### config.mk
export PLATFORM = asap7
export DESIGN_NAME = mccoy_acc_core
export DESIGN_NICKNAME = d
export VERILOG_FILES = /design/src/rtl/mccoy_pkg.sv /design/src/rtl/mccoy_seq_mul.sv /design/src/rtl/mccoy_acc_core.sv
export SDC_FILE = /design/constraint.sdc
export NUM_CORES = 1
export LEC_CHECK = 0
export BUFFER_PORTS_ARGS = -buffer_cell BUFx2_ASAP7_75t_R
export CORE_ASPECT_RATIO = 1.1
export CORE_MARGIN = 1.5
export CORE_UTILIZATION = 35
export CORNER = BC
export CTS_CLUSTER_SIZE = 8
export DETAILED_ROUTE_END_ITERATION = 6
export MAX_ROUTING_LAYER = M5
export PLACE_DENSITY_LB_ADDON = 0.3
export SYNTH_ARGS = -nofsm -noshare
export SYNTH_HDL_FRONTEND = slang
export SYNTH_SLANG_ARGS = --single-unit
### constraint.sdc
# times in ps, capacitances in fF
create_clock -name clk -period 880 [get_ports clk]
set_input_delay 44 -clock clk [delete_from_list [all_inputs] [get_ports clk]]
set_output_delay 44 -clock clk [all_outputs]
set_load 2 [all_outputs]
### src/rtl/mccoy_pkg.sv
// Shared opcodes, MUL state type and ALU helpers for the McCoy accumulator core.
// Helpers work on MAXW-bit vectors with an explicit active width, so DATA_W must stay below MAXW.
package mccoy_pkg;

   localparam int MAXW = 32;

   localparam logic [2:0] OP_NOP = 3'b000;
   localparam logic [2:0] OP_LI  = 3'b001;
   localparam logic [2:0] OP_SUB = 3'b010;
   localparam logic [2:0] OP_ADD = 3'b011;
   localparam logic [2:0] OP_MUL = 3'b100;
   localparam logic [2:0] OP_XOR = 3'b101;
   localparam logic [2:0] OP_SR  = 3'b110;
   localparam logic [2:0] OP_NOT = 3'b111;

   typedef enum logic {ST_IDLE, ST_RUN} mul_state_t;

   // Returns {result, carry, overflow}. SUB is a + ~b + 1, so carry means no borrow.
   function automatic logic [MAXW+1:0] sat_add(input logic [MAXW-1:0] a,
                                                input logic [MAXW-1:0] b,
                                                input logic            sub,
                                                input logic            sat,
                                                input int unsigned     w);
      logic [MAXW-1:0] mask;
      logic [MAXW-1:0] msb;
      logic [MAXW-1:0] bb;
      logic [MAXW-1:0] res;
      logic [MAXW:0]   sum;
      logic            sa;
      logic            sb;
      logic            sr;
      logic            c;
      logic            v;
      mask = {MAXW{1'b1}} >> (MAXW - w);
      msb  = mask ^ (mask >> 1);
      bb   = (sub ? ~b : b) & mask;
      sum  = {1'b0, a & mask} + {1'b0, bb} + {{MAXW{1'b0}}, sub};
      res  = sum[MAXW-1:0] & mask;
      c    = |(sum >> w);
      sa   = |(a & msb);
      sb   = |(bb & msb);
      sr   = |(res & msb);
      v    = (sa == sb) && (sr != sa);
      if (sat && v)
         res = sa ? msb : (mask >> 1);
      return {res, c, v};
   endfunction

   function automatic logic [MAXW-1:0] sext_imm(input logic [MAXW-1:0] imm,
                                                 input int unsigned     iw);
      logic [MAXW-1:0] mask;
      logic [MAXW-1:0] msb;
      mask = {MAXW{1'b1}} >> (MAXW - iw);
      msb  = mask ^ (mask >> 1);
      return (|(imm & msb)) ? (imm | ~mask) : (imm & mask);
   endfunction

endpackage

### src/rtl/mccoy_seq_mul.sv
// Shift-add multiplier: one partial-product step per cycle, W steps, low W bits of the product.
//
// state   | meaning
// ST_IDLE | waiting for start; operands latched on start
// ST_RUN  | one shift-add step per cycle; done pulses on the last step
module mccoy_seq_mul
   import mccoy_pkg::*;
#(
   parameter int W = 6
) (
   input  logic         clk,
   input  logic         reset_n,
   input  logic         start,
   input  logic [W-1:0] a,
   input  logic [W-1:0] b,
   output logic         busy,
   output logic         done,
   output logic [W-1:0] p
);

   localparam int CW = $clog2(W);

   mul_state_t    state;
   mul_state_t    state_nxt;
   logic [W-1:0]  mcand;
   logic [W-1:0]  mplier;
   logic [W-1:0]  prod;
   logic [W-1:0]  prod_step;
   logic [CW-1:0] cnt;
   logic          last;

   assign prod_step = mplier[0] ? prod + mcand : prod;
   assign last      = (cnt == CW'(W - 1));
   // Final product is presented combinationally so the accumulator takes it on the last step edge.
   assign p         = prod_step;

   always_comb begin
      state_nxt = state;
      busy      = 1'b0;
      done      = 1'b0;
      case (state)
         ST_IDLE: begin
            if (start)
               state_nxt = ST_RUN;
         end
         ST_RUN: begin
            busy = 1'b1;
            if (last) begin
               done      = 1'b1;
               state_nxt = ST_IDLE;
            end
         end
         default: state_nxt = ST_IDLE;
      endcase
   end

   always_ff @(posedge clk or negedge reset_n) begin
      if (!reset_n) begin
         state  <= ST_IDLE;
         mcand  <= '0;
         mplier <= '0;
         prod   <= '0;
         cnt    <= '0;
      end else begin
         state <= state_nxt;
         if (state == ST_IDLE && start) begin
            mcand  <= a;
            mplier <= b;
            prod   <= '0;
            cnt    <= '0;
         end else if (state == ST_RUN) begin
            prod   <= prod_step;
            mcand  <= mcand << 1;
            mplier <= mplier >> 1;
            cnt    <= cnt + CW'(1);
         end
      end
   end

endmodule

### src/rtl/mccoy_acc_core.sv
// McCoy accumulator core: register file, accumulator, Z/C/V flags, valid/ready handshake
// and single-cycle ALU, with MUL delegated to the sequential shift-add engine.
module mccoy_acc_core
   import mccoy_pkg::*;
#(
   parameter int DATA_W   = 6,
   parameter int IMM_W    = 3,
   parameter int OP_W     = 3,
   parameter int NREGS    = 8,
   parameter int SATURATE = 0
) (
   input  logic                  clk,
   input  logic                  reset_n,
   input  logic                  instr_valid,
   input  logic [IMM_W+OP_W-1:0] instr,
   output logic                  instr_ready,
   output logic [DATA_W-1:0]     acc_out,
   output logic                  flag_z,
   output logic                  flag_c,
   output logic                  flag_v,
   output logic                  busy
);

   logic [OP_W-1:0]   opcode;
   logic [IMM_W-1:0]  operand;
   logic [DATA_W-1:0] regs [2**IMM_W];
   logic [DATA_W-1:0] acc;
   logic [DATA_W-1:0] acc_nxt;
   logic [DATA_W-1:0] rdata;
   logic [DATA_W-1:0] imm_val;
   logic [DATA_W-1:0] arith_val;
   logic [DATA_W-1:0] mul_p;
   logic [MAXW+1:0]   arith;
   logic [MAXW-1:0]   imm_ext;
   logic              z_nxt;
   logic              c_nxt;
   logic              v_nxt;
   logic              acc_we;
   logic              reg_we;
   logic              idx_ok;
   logic              accept;
   logic              mul_start;
   logic              mul_done;
   logic              mul_busy;
   logic              unused_hi;

   assign {operand, opcode} = instr;

   // x0 and indices past NREGS read as zero and are never written.
   assign idx_ok = (operand != '0) && (32'(operand) < NREGS);
   assign rdata  = idx_ok ? regs[operand] : '0;

   assign instr_ready = ~mul_busy;
   assign busy        = mul_busy;
   assign accept      = instr_valid & instr_ready;
   assign mul_start   = accept && (opcode == OP_MUL);
   assign acc_out     = acc;

   assign imm_ext   = sext_imm(MAXW'(operand), IMM_W);
   assign imm_val   = imm_ext[DATA_W-1:0];
   assign arith     = sat_add(MAXW'(acc), MAXW'(rdata), opcode == OP_SUB, SATURATE != 0, DATA_W);
   assign arith_val = arith[DATA_W+1:2];
   assign unused_hi = ^{arith[MAXW+1:DATA_W+2], imm_ext[MAXW-1:DATA_W]};

   mccoy_seq_mul #(.W(DATA_W)) u_mul (
      .clk     (clk),
      .reset_n (reset_n),
      .start   (mul_start),
      .a       (acc),
      .b       (rdata),
      .busy    (mul_busy),
      .done    (mul_done),
      .p       (mul_p)
   );

   always_comb begin
      acc_nxt = acc;
      acc_we  = 1'b0;
      c_nxt   = flag_c;
      v_nxt   = flag_v;
      reg_we  = 1'b0;
      // MUL completion and an accept never share an edge since instr_ready is low while running.
      if (mul_done) begin
         acc_nxt = mul_p;
         acc_we  = 1'b1;
         c_nxt   = 1'b0;
         v_nxt   = 1'b0;
      end else if (accept) begin
         case (opcode)
            OP_LI: begin
               acc_nxt = imm_val;
               acc_we  = 1'b1;
            end
            OP_SUB, OP_ADD: begin
               acc_nxt = arith_val;
               acc_we  = 1'b1;
               c_nxt   = arith[1];
               v_nxt   = arith[0];
            end
            OP_XOR: begin
               acc_nxt = acc ^ rdata;
               acc_we  = 1'b1;
               c_nxt   = 1'b0;
               v_nxt   = 1'b0;
            end
            OP_SR: reg_we = idx_ok;
            OP_NOT: begin
               acc_nxt = ~acc;
               acc_we  = 1'b1;
               c_nxt   = 1'b0;
               v_nxt   = 1'b0;
            end
            default: ;
         endcase
      end
      z_nxt = acc_we ? (acc_nxt == '0) : flag_z;
   end

   always_ff @(posedge clk or negedge reset_n) begin
      if (!reset_n) begin
         acc    <= '0;
         flag_z <= 1'b0;
         flag_c <= 1'b0;
         flag_v <= 1'b0;
         for (int i = 0; i < 2**IMM_W; i++)
            regs[i] <= '0;
      end else begin
         acc    <= acc_nxt;
         flag_z <= z_nxt;
         flag_c <= c_nxt;
         flag_v <= v_nxt;
         if (reg_we)
            regs[operand] <= acc;
      end
   end

endmodule

Yosys cells after proc, flatten, opt, wreduce, memory -nomap -nowiden. Index checks and enable logic that the tools add are counted.

Bits in registers: 79. Latch bits: 0. RAM bits: 0. ROM bits: 0. Input bits: 9. Output and inout port bits: 11. Logic and storage cells: 93. Memories: 0.

Add/subtract/negate cells: 4. Multiply operators: 0. Div/mod/pow operators: 0. Magnitude comparators: 2. Equality and inequality tests: 10. Shifts and indexed selects: 0. Muxes and demuxes: 39. Bitwise gates (word level): 7. Reduce and logical (&&, ||, !) cells: 14.

Operators by type and width (number): 6-bit two-way mux (15); 48-bit bitwise mux (1); 27-bit OR reduction (1); 6-bit case mux with 4 select lines (1); 6-bit binary-select mux with 3-bit select (1); 6-bit demux with 3-bit select (1); 3-bit equality test (second input constant) (5); 1-bit two-way mux (15); 6-bit inverter (2); 7-bit by 1-bit adder with 8-bit output (1); 6-bit by 6-bit adder with 7-bit output (1); 6-bit adder (1); 3-bit by 2-bit equality test with 1-bit output (second input constant) (2); 6-bit zero test (1); 3-bit two-way mux (2); 1-bit case mux with 2 select lines (3); 3-bit nonzero test (2); 6-bit bitwise XOR (1); 5-bit OR reduction (1); 4-bit greater-or-equal comparator (second input constant) (1); 1-bit logical AND (4); 4-bit by 1-bit less-than comparator with 1-bit output (second input constant) (1); 3-bit inverter with 4-bit output (1); 2-bit nonzero test (2); 8 further kinds (10).

Logic depth before layout (Yosys ltp). Gate-level depths: netlist (run 1).

Word-level depth: 14. Depth in mapped cells: 17. Gate-level depth less buffers: 15.

By module. From an unflattened synthesis (run 1), not the netlist that was laid out.

Cells, all modules: 517. Area total of the unflattened synthesis: 71.529 sq um.

Modules (own cells, without submodules): mccoy_acc_core (instances 1, cells an instance 383, area an instance 51.759 sq um, sequential area each 19.333 sq um); mccoy_seq_mul (instances 1, cells an instance 134, area an instance 19.770 sq um, sequential area each 8.340 sq um).

Worst setup path after synthesis (run 1). No wires, ideal clock.

Path type: input-to-reg. Start point: input instr[4]. End point: register flag_z. Library setup time: 14.8 ps. Arrival time: 355.9 ps. Data required time: 865.2 ps. Setup slack: 509.3 ps. Cell stages on the path: 16. Path buffers: 2. Cells stage by stage: BUFx6f -> AND2x4 -> BUFx6f -> AND3x2 -> AO21x1 -> OR4x1 -> AND2x2 -> FAx1 -> XNOR2x2 -> XNOR2x2 -> XNOR2x2 -> AO221x1 -> AO22x1 -> AOI211x1 -> AND4x1 -> AO32x2.

Word-level cells in the longest chain between the ends: 13. Elaborated cells on any way between the ends: 16. Classes of those cells: add/sub: 2; mux: 9; bitwise: 3; reduce/logical: 2.

RTL lines: from (decl) (line mccoy_acc_core.sv:15) `input logic [IMM_W+OP_W-1:0] instr,`; 3-bit inverter with 4-bit output (implied by the code) (line mccoy_acc_core.sv:51) `assign rdata = idx_ok ? regs[operand] : '0;`; 6-bit binary-select mux with 3-bit select (line mccoy_acc_core.sv:51); 6-bit two-way mux (implied by the code) (2 in series) (line mccoy_acc_core.sv:51); 6-bit two-way mux (*) (line mccoy_acc_core.sv:51); 6-bit inverter (line mccoy_pkg.sv:36) `bb = (sub ? ~b : b) & mask;`; 6-bit two-way mux (line mccoy_pkg.sv:36); 6-bit by 6-bit adder with 7-bit output (line mccoy_pkg.sv:37) `sum = {1'b0, a & mask} + {1'b0, bb} + {{MAXW{1'b0}}, sub};`; 7-bit by 1-bit adder with 8-bit output (line mccoy_pkg.sv:37); 6-bit case mux with 4 select lines (*) (line mccoy_acc_core.sv:89) `case (opcode)`; 6-bit two-way mux (*) (line mccoy_acc_core.sv:88) `end else if (accept) begin`; 6-bit two-way mux (*) (line mccoy_acc_core.sv:83) `if (mul_done) begin`; named net acc_nxt[2] (line mccoy_acc_core.sv:28) `logic [DATA_W-1:0] acc_nxt;`; 6-bit zero test (*) (line mccoy_acc_core.sv:116) `z_nxt = acc_we ? (acc_nxt == '0) : flag_z;`; to (signal assigned) (line mccoy_acc_core.sv:129) `flag_z <= z_nxt;`; to (decl) (line mccoy_acc_core.sv:18) `output logic flag_z,`.

Mark *: on every way through the listed nets, which the timed path passes. The rest lies on a longest branch. The select of a mux whose other input is x is not followed. A chain may end at the register's enable or synchronous reset.

Worst setup path in the final report (run 1).
Start point: input instr[5]. End point: register flag_z.

Word-level cells in the longest chain between the ends: 13. Elaborated cells on any way between the ends: 16. Classes of those cells: add/sub: 2; mux: 9; bitwise: 3; reduce/logical: 2.

RTL lines (line): 3-bit inverter with 4-bit output (implied by the code) (mccoy_acc_core.sv:51); 6-bit binary-select mux with 3-bit select (mccoy_acc_core.sv:51); 6-bit two-way mux (implied by the code) (2 in series) (mccoy_acc_core.sv:51); 6-bit two-way mux (mccoy_acc_core.sv:51); 6-bit inverter (mccoy_pkg.sv:36); 6-bit two-way mux (mccoy_pkg.sv:36); 6-bit by 6-bit adder with 7-bit output (mccoy_pkg.sv:37); 7-bit by 1-bit adder with 8-bit output (mccoy_pkg.sv:37); 6-bit case mux with 4 select lines (*) (mccoy_acc_core.sv:89); 6-bit two-way mux (*) (mccoy_acc_core.sv:88); 6-bit two-way mux (*) (mccoy_acc_core.sv:83); 6-bit zero test (*) (mccoy_acc_core.sv:116).

Mark *: on every way between the ends. The rest lies on a longest branch, timed or not. The select of a mux whose other input is x is not followed.

==> metrics.yaml, run 1 <==
placed_design:
  portBuffers: 19
  hpwl_um: 1140
  place_area_um2: 75.7
  pre_cts_slack_ps: 468
  place_congestion: 0.632
cells_and_area:
  fill_cells: 965
  layout.nets: 604
  multiInputGateArea_um2: 37.8
  postLayoutCellArea_um2: 77.4
  area.sequential_um2: 27.7
  synthToLayoutAreaGrowth_pct: 9.82
  num_antenna_cells: 0
  drive_above_1_share: 0.255
timing:
  tns_ps: 0
  whs_ps: 6.09
  rsz0062_at_grt: "false"
  hold_viol: 0
  fin_ws_ps: 511
  fin_crit_sh: 0.419
  clock.fmax_mhz: 2710
  tightest_slew_ps: 157
  period_minus_slack_ps: 369
  finalSetupViolCount: 0
  maxSlewViolCount: 0
  fin_skew_ps: 3.34
  relSlewSlack: 0.509
route:
  vias_per_cell: 7.08
  antenna_left: 0
  highest_layer: "M5"
  dr.pass1.iters: 4
  m3WireLength_um: 802
  routedLengthm2_um: 645
  route.detailed.drc: 0
  drtIter0Drc: 113
  drt_wl_total_um: 1560
  num_vias: 4976
  wl_m4_um: 97
  wire_per_inst_um: 2.22
critical_path:
  crit_fanout: 23
  end_kind: "flop"
  path_class: "input port to flop"
  r2r.worst_path.cells: 15
  crit_arrival_ps: 403
  reg2reg_to: "flag_z"
  startpoint_type: "input port"
  cp.required_ps: 914
  r2r-start: "regs[36]"
  crit_path_cell_trace: "BUFx2 -> INVx2 -> OR3x1 -> AO21x1 -> AO31x2 -> AND2x2 -> FAx1 -> INVx1 -> OA21x2 -> AO221x1 -> AO32x1 -> XNOR2x1 -> AO221x1 -> AOI22x1 -> AND4x1 -> AO32x2"
  crit_top_cell: "AO221x1"
  critPathSlowestCell: "BUFx2"
  reg2reg_setup_slack_ps: 516
  slowest_delay_ps: 35
floorplanning:
  die_w_um: 16.5
  pin_count: 20
  rows: 54
  die_area_um2: 296
  start_util: 0.358
  coreArea_um2: 197
  dieHeight_um: 17.9
clocking:
  ctsLongestPathBuffers: 2
  clkLatencyLatePin_ps: 49
  cts_resized: 0
  cts_root_buf: "BUFx4"
  ctsHoldBuffers: 0
  tritoncts: "done"
  clk_pin_slew_ps: 18
  cts_sinks: 73
  cts_setup_buffers: 0
  cts-htree-levels: 3
  cts_buffers: 9
logic_synthesis:
  synthArstFlopShare: 1.00
  synth_common_cells: "73 x DFFASRHQNx1, 57 x AO21x1, 57 x OA21x2"
  synth_top_area_share: 0.392
  ys_seq_area_frac: 0.392
  synth_area_um2: 70.5
  synth.most_common_cell: "DFFASRHQNx1"
  ys_seq_elements: 73
  yosys_warnings: 1
  synth.area.top_cells: "DFFASRHQNx1 39%, OA21x2 8.3%, AO21x1 7.1%"
  syn-instance-count: 517
  avgSynthCellArea_um2: 0.136
  ys_types: 42
  synth_area_leader_cell: "DFFASRHQNx1"
  ys.flop_type: "DFFASRHQNx1"
grt:
  grtUsageTotal: 0.0838
  grt_pass1_wl_um: 2430
  grt_max_degree: 43
  grt_pass1_vias: 4510
  grt-ovfl-total: 0
power_and_ir_drop:
  powerDensity_mw_per_mm2: 7610
  finalPower_mw: 0.589
  power.leakage_nw: 40.0
  vdd_drop_max_mv: 1.49
run:
  maxCapViolations: 0
run_status:
  status: "completed"
min_path:
  hold_class: "input port to async pin"
## metal layers
layer  GRT usage  vias to the layer above
M1             -                     1842
M2         0.153                     2887
M3         0.131                      231
M4        0.0167                       16
M5        0.0106                        0
M6             -                        0
M7             -                        -
## logic make-up after synthesis
family                     after synthesis  synth area share
buffers and inverters                   84            0.0707
DFF                                     73             0.392
adders and majority gates                6            0.0163
other                                    1          0.000620
xor gates and xnor gates                19            0.0436
and+or+nand+nor                        149             0.190
AOI/OAI and AO/OA                      185             0.287
## power breakdown
part / internal, mW / switching (mW) / total, mW
clock: 0.0385 / 0.0489 / 0.0874
sequential: 0.167 / 0.0437 / 0.211
combinational: 0.144 / 0.147 / 0.291
total: 0.349 / 0.240 / 0.589
## metrics by stage
step                utilization  cells
floorplan                     -    589
global placement          0.385    687
detailed placement        0.385    687
CTS                       0.393    703
global route              0.393    703
finish                    0.393    703
## layout by cell type, fill, tap and decap left out, types with 6 or more instances in the layout
| master | instances |
|---|---|
| OA21x2 | 57 |
| AO21x1 | 57 |
| OAI21x1 | 14 |
| AND2x2 | 15 |
| AO32x1 | 6 |
| BUFx4 | 9 |
| INVx1 | 51 |
| OR3x1 | 23 |
| BUFx2 | 19 |
| NAND2x1 | 54 |
| XNOR2x2 | 14 |
| OR4x1 | 7 |
| OA211x2 | 8 |
| DFFASRHQNx1 | 73 |
| TIEHIx1 | 73 |
| NOR2x1 | 21 |
| AO221x1 | 6 |
| AND3x1 | 19 |
| AOI21x1 | 14 |
## flip-flops by register name, indices dropped and copies added (netlist names)
name	count
acc_out	6
flag_v	1
u_mul.state	1
flag_c	1
flag_z	1
u_mul.mcand	6
regs	42
u_mul.cnt	3
u_mul.mplier	6
u_mul.prod	6
## area by class of cell
class                      instances  share of cell area
multi-input combinational        359               0.488
sequential                        73               0.357
tie                               73              0.0412
tap                              108              0.0407
inverter                          54              0.0313
timing repair buffer              20              0.0190
clock buffer                      11              0.0164
clock inverter                     5             0.00584
## worst max path at each step
stage,startpoint,endpoint,slack [ps]
floorplan,instr[4],flag_z,509
CTS,regs[37],flag_z,516
detailed placement,instr[5],flag_z,468
finish,instr[5],flag_z,511
global placement,instr[5],flag_z,472
global route,regs[37],flag_z,504
## worst max-delay path: cells and delay by family
family | cells | cell delay, ps
AND/OR/NAND/NOR | 3 | 71
XOR/XNOR | 1 | 17
AO/OA/AOI/OAI | 8 | 157
adder cells (fa/ha/maj) | 1 | 25
buffers and inverters | 3 | 78
Note: power is estimated with default switching activity, not from simulation.
==> run 2, diff against run 1 <==
Clock period 880 ps to 350 ps, I/O delays scaled along.
==> run 2 against run 1 <==
Against the previous run: sequential power up 140%; total power rose to 2.6 times the previous value; flip-flop and latch count is the same; clock skew down 0.56 ps; critical endpoint unchanged; highest routed layer unchanged.
==> metrics.yaml, run 2 (synthesis results as in run 1) <==
run_status:
  status: "completed"
min_path:
  hold_class: "input port to flop"
  min_to: "flag_c"
  min_from: "instr_valid"
  holdPathStages: 3
floorplanning:
  pin_count: 20
  start_util: 0.358
  coreArea_um2: 197
  rows: 54
  die_w_um: 16.5
  die_area_um2: 296
  dieHeight_um: 17.9
cells_and_area:
  final_util: 0.411
  regMostFlops: "regs"
  fill_cells: 983
  num_antenna_cells: 0
  largest_register_ffs: 42
  most-common-layout-cells: "73 x DFFASRHQNx1, 73 x TIEHIx1, 57 x AO21x1, 57 x OA21x2, 54 x NAND2x1"
  synthToLayoutAreaGrowth_pct: 14.6
  drive_above_1_share: 0.299
  layout.nets: 643
timing:
  maxSlewViolCount: 0
  tightest_slew_ps: 123
  clock.fmax_mhz: 2870
  whs_ps: 6.16
  period_minus_slack_ps: 349
  finalSetupViolCount: 0
  hold_viol: 0
  rsz0062_at_grt: "true"
  tns_ps: 0
  fin_crit_sh: 0.996
  fin_skew_ps: 2.78
  relSlewSlack: 0.615
critical_path:
  cp.required_ps: 384
  reg2reg_to: "flag_z"
  startpoint_type: "flop"
  crit_path_cell_trace: "NOR2x1 -> AO21x1 -> AO21x1 -> OR4x1 -> AND2x2 -> FAx1 -> INVx1 -> OA21x2 -> AO221x1 -> AO32x1 -> XNOR2x1 -> AO221x1 -> AOI22x1 -> AND4x1 -> AO32x2"
  slowest_delay_ps: 46
  reg2reg_setup_slack_ps: 1
  end_kind: "flop"
  critPathSlowestCell: "DFFASRHQNx1"
  crit_arrival_ps: 383
  r2r-start: "regs[37]"
  crit_fanout: 3
  path_class: "flop to flop"
  r2r.worst_path.cells: 15
placed_design:
  portBuffers: 19
  hpwl_um: 1190
  place_congestion: 0.661
clocking:
  cts_sinks: 73
  clkLatencyLatePin_ps: 48
  cts_setup_buffers: 0
  tritoncts: "done"
  cts-htree-levels: 3
  cts_buffers: 9
  ctsLongestPathBuffers: 2
  cts_root_buf: "BUFx4"
  cts_resized: 0
  clk_pin_slew_ps: 17
route:
  drt_wl_total_um: 1580
  dr.pass1.iters: 3
  wire_per_inst_um: 2.14
  drtIter0Drc: 155
  route.detailed.drc: 0
  antenna_left: 0
  num_vias: 5082
  vias_per_cell: 6.87
grt:
  grtUsageTotal: 0.0858
  grt_pass1_wl_um: 2520
  grt_pass1_vias: 4670
  grt_max_degree: 41
  grt-ovfl-total: 0
power_and_ir_drop:
  power.leakage_nw: 42.8
  vdd_drop_max_mv: 3.44
  powerDensity_mw_per_mm2: 18800
run:
  maxCapViolations: 0
==> run 2: stage by stage <==
| step | area [µm²] | total power, mW | cells | worst slack [ps] |
|---|---|---|---|---|
| floorplan | 73.7 | 1.17 | 589 | 5.79 |
| global placement | 78.9 | 1.29 | 723 | 2.55 |
| detailed placement | 78.9 | 1.30 | 723 | -3.58 |
| CTS | 80.7 | 1.53 | 739 | 0.726 |
| global route | 80.8 | 1.58 | 740 | -10.9 |
| finish | 80.8 | 1.52 | 740 | 1.36 |
==> run 2: metal layers <==
metal  wire length (µm)  part of all wire  track usage
M2                  628              0.40        0.152
M3                  809              0.51        0.136
M4                  117             0.074       0.0157
M5                   24             0.015       0.0156
M6                    0                 0            -
M7                    0                 0            -
==> run 2: worst max-delay path: cells and delay by family (launching register included) <==
kind | cells | cell delay, ps
AO/OA/AOI/OAI | 8 | 155
XOR/XNOR | 1 | 17
adder cells (fa/ha/maj) | 1 | 27
buffers and inverters | 1 | 13
flip-flops | 1 | 46
AND/OR/NAND/NOR | 4 | 77
==> run 2: area by class of cell <==
class / count / area [µm²] / area share
Timing Repair Buffer: 59 / 4.84 / 0.0599
Inverter: 54 / 2.42 / 0.0299
Sequential cell: 73 / 27.7 / 0.342
Clock buffer: 13 / 1.63 / 0.0202
Tie cell: 73 / 3.19 / 0.0395
Multi-Input combinational cell: 359 / 37.8 / 0.468
Tap cell: 108 / 3.15 / 0.0390
Clock inverter: 1 / 0.102 / 0.00126
==> run 2: worst max path at each step <==
stage | to | slack [ps] | cells after the start | startpoint
2_1_floorplan | flag_z | 6 | 16 | instr[4]
3_3_place_gp | flag_z | 3 | 15 | instr[5]
3_5_place_dp | flag_z | -4 | 15 | instr[5]
4_1_cts | flag_z | 0.7 | 14 | regs[36]
5_1_grt | flag_z | -11 | 15 | regs[36]
6_report | flag_z | 1 | 15 | regs[37]
==> run 2: power breakdown <==
group / internal (mW) / switching (mW)
Combinational: 0.390 / 0.405
Clock: 0.118 / 0.110
Sequential: 0.420 / 0.0769
Total: 0.928 / 0.592
==> run 2: repair_timing <==
action / in CTS / in global routing
endpoints found under the hold margin: 33 / 4
pin swaps: 4 / 9
setup endpoints to repair: 1 / 1
hold buffers: 2 / 1
==> run 3, diff against run 2 <==
Settings changed: CORE_UTILIZATION 35 to 62, HOLD_SLACK_MARGIN set to 2.0.
==> run 3 against run 2 <==
Against the previous run: first-iteration DRC count up 41%; register-to-register slack about the same; worst hold slack worse by 1.2 ps.
==> metrics.yaml, run 3 (synthesis results as in run 1) <==
run_status:
  status: "completed"
power_and_ir_drop:
  power.leakage_nw: 42.5
  powerDensity_mw_per_mm2: 19200
  finalPower_mw: 1.53
  vdd_drop_max_mv: 7.76
critical_path:
  crit_arrival_ps: 383
  reg2reg_setup_slack_ps: 0.09
  r2r.worst_path.cells: 15
  startpoint_type: "flop"
  r2r-start: "regs[37]"
  crit_start: "regs[37]"
  path_class: "flop to flop"
  end_kind: "flop"
  slowest_delay_ps: 46
  crit_path_cell_trace: "NOR2x1 -> AO21x1 -> AO21x1 -> OR4x1 -> AND2x2 -> FAx1 -> INVx1 -> OA21x2 -> AO221x1 -> AO32x1 -> XNOR2x1 -> AO221x1 -> AOI22x1 -> AND4x1 -> AO32x2"
  cp.required_ps: 383
  critPathSlowestCell: "DFFASRHQNx1"
  crit_fanout: 3
  reg2reg_to: "flag_z"
  worstSetupEndpoint: "flag_z"
placed_design:
  dp_cells: 690
  hpwl_um: 1100
  portBuffers: 19
  place_area_um2: 77.6
  pre_cts_slack_ps: -4.42
  place_congestion: 0.647
grt:
  grt_pass1_vias: 4752
  grt_pass1_wl_um: 2350
  grt_max_degree: 74
  grtUsageTotal: 0.127
  grt-ovfl-total: 0
timing:
  whs_ps: 4.96
  tightest_slew_ps: 272
  period_minus_slack_ps: 350
  fin_crit_sh: 1.00
  maxSlewViolCount: 0
  rsz0062_at_grt: "true"
  finalSetupViolCount: 0
  fin_skew_ps: 2.70
  clock.fmax_mhz: 2860
  fin_ws_ps: 0.0888
  hold_viol: 0
  relSlewSlack: 0.149
cells_and_area:
  postLayoutCellArea_um2: 79.6
  synthToLayoutAreaGrowth_pct: 12.9
  stdcell_count: 708
  layout.nets: 638
  num_antenna_cells: 0
  fill_cells: 567
  most-common-layout-cells: "73 x DFFASRHQNx1, 73 x TIEHIx1, 57 x AO21x1, 57 x OA21x2, 54 x NAND2x1"
  largest_register_ffs: 42
  drive_above_1_share: 0.296
  regMostFlops: "regs"
clocking:
  cts-htree-levels: 3
  cts_root_buf: "BUFx4"
  cts_sinks: 73
  ctsHoldBuffers: 0
  clk_pin_slew_ps: 17
  tritoncts: "done"
  ctsLongestPathBuffers: 2
  cts_buffers: 9
  clkLatencyLatePin_ps: 47
floorplanning:
  rows: 40
  coreArea_um2: 110
  die_w_um: 13.2
  pin_count: 20
  dieHeight_um: 14.2
  die_area_um2: 187
  start_util: 0.643
route:
  routedLengthm2_um: 489
  drtIter0Drc: 219
  drt_wl_total_um: 1460
  m3WireLength_um: 803
  route.detailed.drc: 0
  antenna_left: 0
  dr.pass1.iters: 4
  wl_m4_um: 138
  wire_per_inst_um: 2.07
  num_vias: 5127
  vias_per_cell: 7.24
min_path:
  hold_class: "input port to async pin"
run:
  maxCapViolations: 0
run 3: cell types whose count changed in the layout (fill, tap and decap cells not counted):
cell,delta
BUFx2,-2
BUFx3,-2
BUFx12,-1
BUFx8,+1
AO22x1,-1
AO22x2,+1
run 3: timing repair:
| item | CTS | global route |
|---|---|---|
| pin swaps | 6 | 10 |
| setup endpoints to repair | 1 | 1 |
| setup buffers | 0 | 3 |
| resized for setup | 1 | 0 |
run 3: cell type report:
type	count	area, µm²	area share
Multi-Input combinational cell	359	37.8	0.475
Sequential cell	73	27.7	0.347
Timing Repair Buffer	54	4.45	0.0558
Tie cell	73	3.19	0.0401
Inverter	54	2.42	0.0304
Tap cell	80	2.33	0.0293
Clock buffer	14	1.65	0.0207
Clock inverter	1	0.102	0.00128
run 3: worst min-delay path by stage:
stage | start | endpoint | slack, ps | depth (start not counted)
finish | reset_n | flag_c | 5 | 1
global route | instr_valid | flag_c | 5 | 3
CTS | instr_valid | flag_c | 4 | 3
detailed placement | u_mul.mcand[4] | u_mul.mcand[4] | 38 | 1
global placement | u_mul.mcand[4] | u_mul.mcand[4] | 38 | 1
floorplan | reset_n | acc_out[0] | 0.6 | 0
run 3: where the power goes:
group / switching, mW / internal (mW) / total (mW)
clock network: 0.107 / 0.115 / 0.223
logic: 0.409 / 0.396 / 0.805
registers: 0.0779 / 0.421 / 0.499
run 3: metrics by stage:
step,setup TNS [ps],util
after floorplan,0,-
after global placement,0,0.708
after detailed placement,-4.42,0.708
after CTS,0,0.724
after global routing,-9.33,0.726
final,0,0.726
run 3: per-layer routing:
| metal | share of wire | GRT usage | vias up |
|---|---|---|---|
| M1 | - | - | 1909 |
| M2 | 0.33 | 0.210 | 2861 |
| M3 | 0.55 | 0.220 | 335 |
| M4 | 0.094 | 0.0168 | 22 |
| M5 | 0.022 | 0.0233 | 0 |
| M6 | 0 | - | 0 |
| M7 | 0 | - | - |
run 3: worst max-delay path: cells and delay by family, from the launching register on:
kind	cells	cell delay (ps)
fa+ha+maj	1	28
xor+xnor	1	17
buf+inv	1	14
flops	1	46
compound gates	8	154
simple gates	4	77
